--- config.mk ---
export PLATFORM = ihp-sg13g2
export DESIGN_NAME = fifo_rd_drain_flat
export DESIGN_NICKNAME = d
export VERILOG_FILES = /design/src/rtl/fifo_rd_drain_if.sv /design/src/rtl/fifo_rd_drain.sv /design/src/flat_wrapper.sv
export SDC_FILE = /design/constraint.sdc
export NUM_CORES = 1
export LEC_CHECK = 0
export ABC_AREA = 1
export BUFFER_PORTS_ARGS = -buffer_cell sg13g2_buf_4
export CAP_MARGIN = 10
export CORE_AREA = 24 24 87 90
export CTS_BUF_LIST = sg13g2_buf_8
export DETAILED_ROUTE_END_ITERATION = 7
export DIE_AREA = 0 0 111 114
export PLACE_DENSITY = 0.67
export SLEW_MARGIN = 20
export SYNTH_ARGS = -nofsm -noshare
export SYNTH_HDL_FRONTEND = slang
export SYNTH_SLANG_ARGS = --single-unit
export TNS_END_PERCENT = 10
--- constraint.sdc ---
create_clock -name clk -period 2.4 [get_ports clk]
set_clock_uncertainty 0.05 [all_clocks]
set_input_delay 0.72 -clock clk [delete_from_list [all_inputs] [get_ports clk]]
set_output_delay 0.72 -clock clk [all_outputs]
set_load 0.02 [all_outputs]
--- src/rtl/fifo_rd_drain_if.sv ---
// Read-drain handshake bundle: FIFO pop side (rinc/rempty/rdata) and the valid/ready output stream.
interface fifo_rd_drain_if #(parameter int WIDTH = 8);
   logic             rinc;
   logic             rempty;
   logic [WIDTH-1:0] rdata;
   logic             m_valid;
   logic             m_ready;
   logic [WIDTH-1:0] m_data;

   modport master (output rinc, m_valid, m_data, input rempty, rdata, m_ready);
   modport slave  (input rinc, m_valid, m_data, output rempty, rdata, m_ready);
endinterface

--- src/rtl/fifo_rd_drain.sv ---
// Turns the asyn_fifo read port (1-cycle RAM latency) into a full-throughput valid/ready stream.
// Optional build macro FIFO_RD_DRAIN_CNT_EN adds the rd_cnt transfer counter and registered stall flag.
module fifo_rd_drain #(
   parameter int WIDTH = 8
) (
   input  logic          clk,
   input  logic          rst,
   fifo_rd_drain_if.master bus
`ifdef FIFO_RD_DRAIN_CNT_EN
   ,
   output logic [31:0]   rd_cnt,
   output logic          stall
`endif
);

   logic [WIDTH-1:0] r_mem [0:1];
   logic             r_wr_ptr;
   logic             r_rd_ptr;
   logic [1:0]       r_occ;
   logic             r_infl;

   logic             w_valid;
   logic             w_xfer;
   logic [1:0]       w_level;
   logic             w_pop;

   // occ+infl never exceeds 2, so a 2-bit sum cannot wrap
   assign w_level = r_occ + {1'b0, r_infl};
   assign w_valid = (r_occ != 2'd0);
   assign w_xfer  = w_valid && bus.m_ready;
   // A slot freed by this cycle's transfer may be refilled at once; this m_ready path is deliberate.
   assign w_pop   = !rst && !bus.rempty &&
                    ((w_level <= 2'd1) || ((w_level == 2'd2) && w_xfer));

   assign bus.rinc    = w_pop;
   assign bus.m_valid = w_valid;
   assign bus.m_data  = r_mem[r_rd_ptr];

   always_ff @(posedge clk or posedge rst) begin
      if (rst) begin
         r_mem[0] <= '0;
         r_mem[1] <= '0;
         r_wr_ptr <= 1'b0;
         r_rd_ptr <= 1'b0;
         r_occ    <= 2'd0;
         r_infl   <= 1'b0;
      end else begin
         r_infl <= w_pop;
         if (r_infl) begin
            r_mem[r_wr_ptr] <= bus.rdata;
            r_wr_ptr        <= ~r_wr_ptr;
         end
         if (w_xfer)
            r_rd_ptr <= ~r_rd_ptr;
         case ({r_infl, w_xfer})
            2'b10:   r_occ <= r_occ + 2'd1;
            2'b01:   r_occ <= r_occ - 2'd1;
            default: r_occ <= r_occ;
         endcase
      end
   end

`ifdef FIFO_RD_DRAIN_CNT_EN
   logic [31:0] r_rd_cnt;
   logic        r_stall;

   always_ff @(posedge clk or posedge rst) begin
      if (rst) begin
         r_rd_cnt <= 32'd0;
         r_stall  <= 1'b0;
      end else begin
         if (w_xfer)
            r_rd_cnt <= r_rd_cnt + 32'd1;
         r_stall <= w_valid && !bus.m_ready;
      end
   end

   assign rd_cnt = r_rd_cnt;
   assign stall  = r_stall;
`endif

endmodule
--- src/flat_wrapper.sv ---
// flat-port wrapper written by rule: the top's interface ports become plain ports
module fifo_rd_drain_flat 
#(
   parameter int WIDTH = 8
)
  (clk, rst, bus_rinc, bus_m_valid, bus_m_data, bus_rempty, bus_rdata, bus_m_ready);
  fifo_rd_drain_if #(.WIDTH(WIDTH)) bus_i ();
  input  logic clk;
  input  logic rst;
  output wire logic [$bits(bus_i.rinc)-1:0] bus_rinc;
  output wire logic [$bits(bus_i.m_valid)-1:0] bus_m_valid;
  output wire logic [$bits(bus_i.m_data)-1:0] bus_m_data;
  input wire logic [$bits(bus_i.rempty)-1:0] bus_rempty;
  input wire logic [$bits(bus_i.rdata)-1:0] bus_rdata;
  input wire logic [$bits(bus_i.m_ready)-1:0] bus_m_ready;
  assign bus_rinc = bus_i.rinc;
  assign bus_m_valid = bus_i.m_valid;
  assign bus_m_data = bus_i.m_data;
  assign bus_i.rempty = bus_rempty;
  assign bus_i.rdata = bus_rdata;
  assign bus_i.m_ready = bus_m_ready;
  fifo_rd_drain #(.WIDTH(WIDTH)) u_core (.clk(clk), .rst(rst), .bus(bus_i));
endmodule
==> results_tabular.tex <==
\begin{tabular}{lr}
\hline
Metric & Value \\
\hline
\multicolumn{2}{l}{\textbf{Timing}} \\
\quad Maximum achievable frequency & roughly 520 MHz \\
\quad Number of max-fanout violations in the final report & 0 \\
\quad RSZ-0062 raised after global routing & no \\
\quad Slew at the pin closest to its max-slew limit & 0.252 ns \\
\quad Fin Setup TNS & 0 ns \\
\quad Final setup fails & 0 \\
\quad Share of the clock period used by the worst path & between 70\% and 80\% \\
\quad Normalized max-slew margin & 89.9\% \\
\quad Max-slew violations & 0 \\
\quad Time the final worst path needs with I/O delays and setup & between 1.5 and 2 ns \\
\quad Final hold viol count & 0 \\
\multicolumn{2}{l}{\textbf{Hold path}} \\
\quad Min-Delay Path Class & reg2reg \\
\quad Hold Path Sink & u\_core.r\_wr\_ptr\$\_DFFE\_PP0P\_ \\
\quad Hold path cells & 1 \\
\quad Min-delay src & u\_core.r\_wr\_ptr\$\_DFFE\_PP0P\_ \\
\multicolumn{2}{l}{\textbf{Floorplanning}} \\
\quad Core Region & 3800 sq um \\
\quad Die Span X & about 110 microns \\
\quad Die outline area & $\sim$13,000 sq um \\
\quad Starting density of the core & between 40\% and 50\% \\
\quad Top-level port count & 22 \\
\quad Cell row count & 16 \\
\quad Tap Count & 0 \\
\quad Chip Height & 114 microns \\
\multicolumn{2}{l}{\textbf{Power and ir drop}} \\
\quad Leakage power & 114 nW \\
\quad Overall Power & 0.00144 W \\
\quad Total power divided by cell area & 665 nW/um\^{}2 \\
\quad Maximum vdd drop & $\sim$0.0035 V \\
\multicolumn{2}{l}{\textbf{Placed design}} \\
\quad Port Buffers & 21 \\
\quad Placer congestion estimate & just under 0.5 \\
\quad HPWL Detailed & 2.15 mm \\
\multicolumn{2}{l}{\textbf{Clock network}} \\
\quad Number of buffers inserted during clock tree synthesis & 5 \\
\quad Post-cts sizing count & 0 \\
\quad Clock input transition at the sequential cells of the worst setup and hold paths & 0.03 ns \\
\quad CTS tree & built \\
\quad Cts hold-fix bufs & 0 \\
\quad Post-CTS Repair Setup Buffers & 0 \\
\quad TritonCTS sink count & 21 \\
\quad Clock tree root buffer cell & buf\_8 \\
\quad H-Tree Level Count & 2 \\
\quad Latest clock arrival within the worst-skew pair & around 0.14 ns \\
\quad Number of buffers on the longest clock path & 2 \\
\multicolumn{2}{l}{\textbf{GRT}} \\
\quad Grt ovf & 0 \\
\quad Number of global-route vias before repair & 722 \\
\quad Global Route Usage Sum & 3.36\% \\
\quad Antenna violations before repair & 0 \\
\quad First-pass GRT wire length & $\sim$4.4 mm \\
\quad Largest net degree at the start of global routing & 9 \\
\multicolumn{2}{l}{\textbf{Synthesis}} \\
\quad Gate Count Post-Synth & 95 \\
\quad Sequential share of the synthesized area & 59.6\% \\
\quad Unique cell type count in the Yosys netlist & 17 \\
\quad Number of flip-flops and latches in the synthesized netlist & 21 \\
\quad Yosys warnings & 1 \\
\quad Average cell area after synthesis & 18.2 sq um \\
\quad Synth Net Count & around 110 \\
\quad Area of the mapped netlist & 1730 sq um \\
\multicolumn{2}{l}{\textbf{Detailed routing}} \\
\quad DRC Markers & 0 \\
\quad Number of antenna-violating nets in the routed design & 0 \\
\quad Mean number of vias per cell & $\sim$5.5 \\
\quad Number of optimization iterations in the first detailed-route pass & 3 \\
\quad Wirelength, routed & between 2 and 3 mm \\
\quad Number of DRC markers after the initial detailed-route iteration & 36 \\
\quad Total via count after detailed routing & roughly 700 \\
\quad Final routed wire length divided by cell count & 21.7 microns \\
\multicolumn{2}{l}{\textbf{Setup path}} \\
\quad Number of cell instances on the worst register-to-register path & 4 \\
\quad WP data arrival & 1.15 ns \\
\quad Critical-path maximum fanout & 3 \\
\quad Reg-to-reg critical path endpoint & u\_core.r\_mem[6]\$\_DFFE\_PP0P\_ \\
\quad Slowest cell on the critical path & buf\_4 \\
\quad Worst Setup Path Type & in2out \\
\quad Nature of the critical path startpoint & input pin \\
\quad FF-to-FF Start & u\_core.r\_infl\$\_DFF\_PP0\_ \\
\quad Cell breakdown of the critical path & buf\_4, inv\_1, nor2\_1, nor2\_1, nor2b\_1, buf\_4 \\
\quad Largest stage delay on the critical path & 0.12 ns \\
\quad Reg2reg setup slack & between 1 and 1.5 ns \\
\quad Data required time at the worst endpoint & 1.63 ns \\
\quad Critical Path End Type & primary output \\
\multicolumn{2}{l}{\textbf{Final layout}} \\
\quad Number of nets in the layout & roughly 140 \\
\quad Syn-to-layout area delta & 25.6\% \\
\quad Antenna Diode Count & 0 \\
\quad Share of final-layout standard cells stronger than drive strength 1 & between 20\% and 30\% \\
\multicolumn{2}{l}{\textbf{Flow run}} \\
\quad Max-Cap Viols & 0 \\
\multicolumn{2}{l}{\textbf{Run status}} \\
\quad Run status & finished clean \\
\hline
\end{tabular}
flip-flops by register name, indices dropped and copies added, names as in the netlist:
signal           flops
u_core.r_wr_ptr      1
u_core.r_occ         2
u_core.r_infl        1
u_core.r_mem        16
u_core.r_rd_ptr      1
worst max-delay path, delay by kind of cell:
family                 cells  cell delay (ns)
AND/OR/NAND/NOR            3             0.21
buffers and inverters      3             0.22
metal layers:
| metal | up-vias | wire length, microns | GRT usage [%] |
|---|---|---|---|
| Metal5 | - | 0 | 0 |
| Metal4 | 0 | 13 | 0 |
| Metal1 | 388 | - | - |
| Metal3 | 4 | 1350 | 5.63 |
| Metal2 | 306 | 1410 | 8.14 |
Yosys cell counts:
master,n,share of area [%]
o21ai_1,16,8.4
xor2_1,2,1.7
a21oi_1,2,1.1
buf_4,1,0.84
nand2b_1,1,0.53
inv_1,12,3.8
nand2b_2,1,0.84
nand2_1,20,8.4
nor2_1,5,2.1
nand3_1,1,0.53
nor2b_1,1,0.53
nand2_2,1,0.63
dfrbpq_1,21,60
buf_2,1,0.53
mux2_1,8,8.4
xnor2_1,1,0.84
buf_8,1,1.4
logic make-up (layout without fill, tap and decap cells):
group	Yosys count	count (layout)	share of synthesized area (%)
mux	8	8	8.40
simple gates	30	30	13.6
compound gates	18	18	9.45
xor+xnor	3	3	2.52
buf+inv	15	48	6.51
flops	21	21	59.6
cell usage in the layout, fill, tap and decap left out:
cell type and count:
buf_8 5, nand2b_2 1, nand2b_1 1, buf_4 21
a21oi_1 2, nor2_1 5, nand3_1 1, nand2_1 20
nand2_2 1, dfrbpq_1 21, inv_1 15, mux2_1 8
buf_1 7, nor2b_1 1, xnor2_1 1, xor2_1 2
o21ai_1 16
worst max-delay path by stage:
| stage | from | to | slack (ns) |
|---|---|---|---|
| detailed placement | bus_m_ready | bus_rinc | 0.47 |
| finish | bus_m_ready | bus_rinc | 0.48 |
| global placement | bus_m_ready | bus_rinc | 0.49 |
| floorplan | bus_m_ready | bus_rinc | 0.60 |
| global route | bus_m_ready | bus_rinc | 0.42 |
| CTS | bus_m_ready | bus_rinc | 0.48 |
final cells by class:
class | instances | area, sq um
clock buffer | 5 | 118
clock inverter | 3 | 16.3
fill | 216 | 1630
inverter | 12 | 65.3
multi-input combinational | 59 | 586
sequential | 21 | 1030
timing repair buffer | 28 | 356
stage by stage:
stage | hold WS [ns] | util, % | std cells | setup slack (ns) | instance area [sq um]
floorplan | 0.216 | - | 95 | 0.603 | 1730
global placement | 0.225 | 53.5 | 120 | 0.490 | 2040
detailed placement | 0.230 | 53.5 | 120 | 0.474 | 2040
CTS | 0.238 | 57.1 | 128 | 0.476 | 2170
global route | 0.252 | 57.1 | 128 | 0.416 | 2170
finish | 0.238 | 57.1 | 128 | 0.482 | 2170
power breakdown:
group | switching (W) | internal, W | total (W)
Clock | 0.0000896 | 0.000157 | 0.000247
Combinational | 0.000201 | 0.000236 | 0.000437
Sequential | 0.0000614 | 0.000698 | 0.000759
Note: power is estimated with default switching activity, not from simulation.
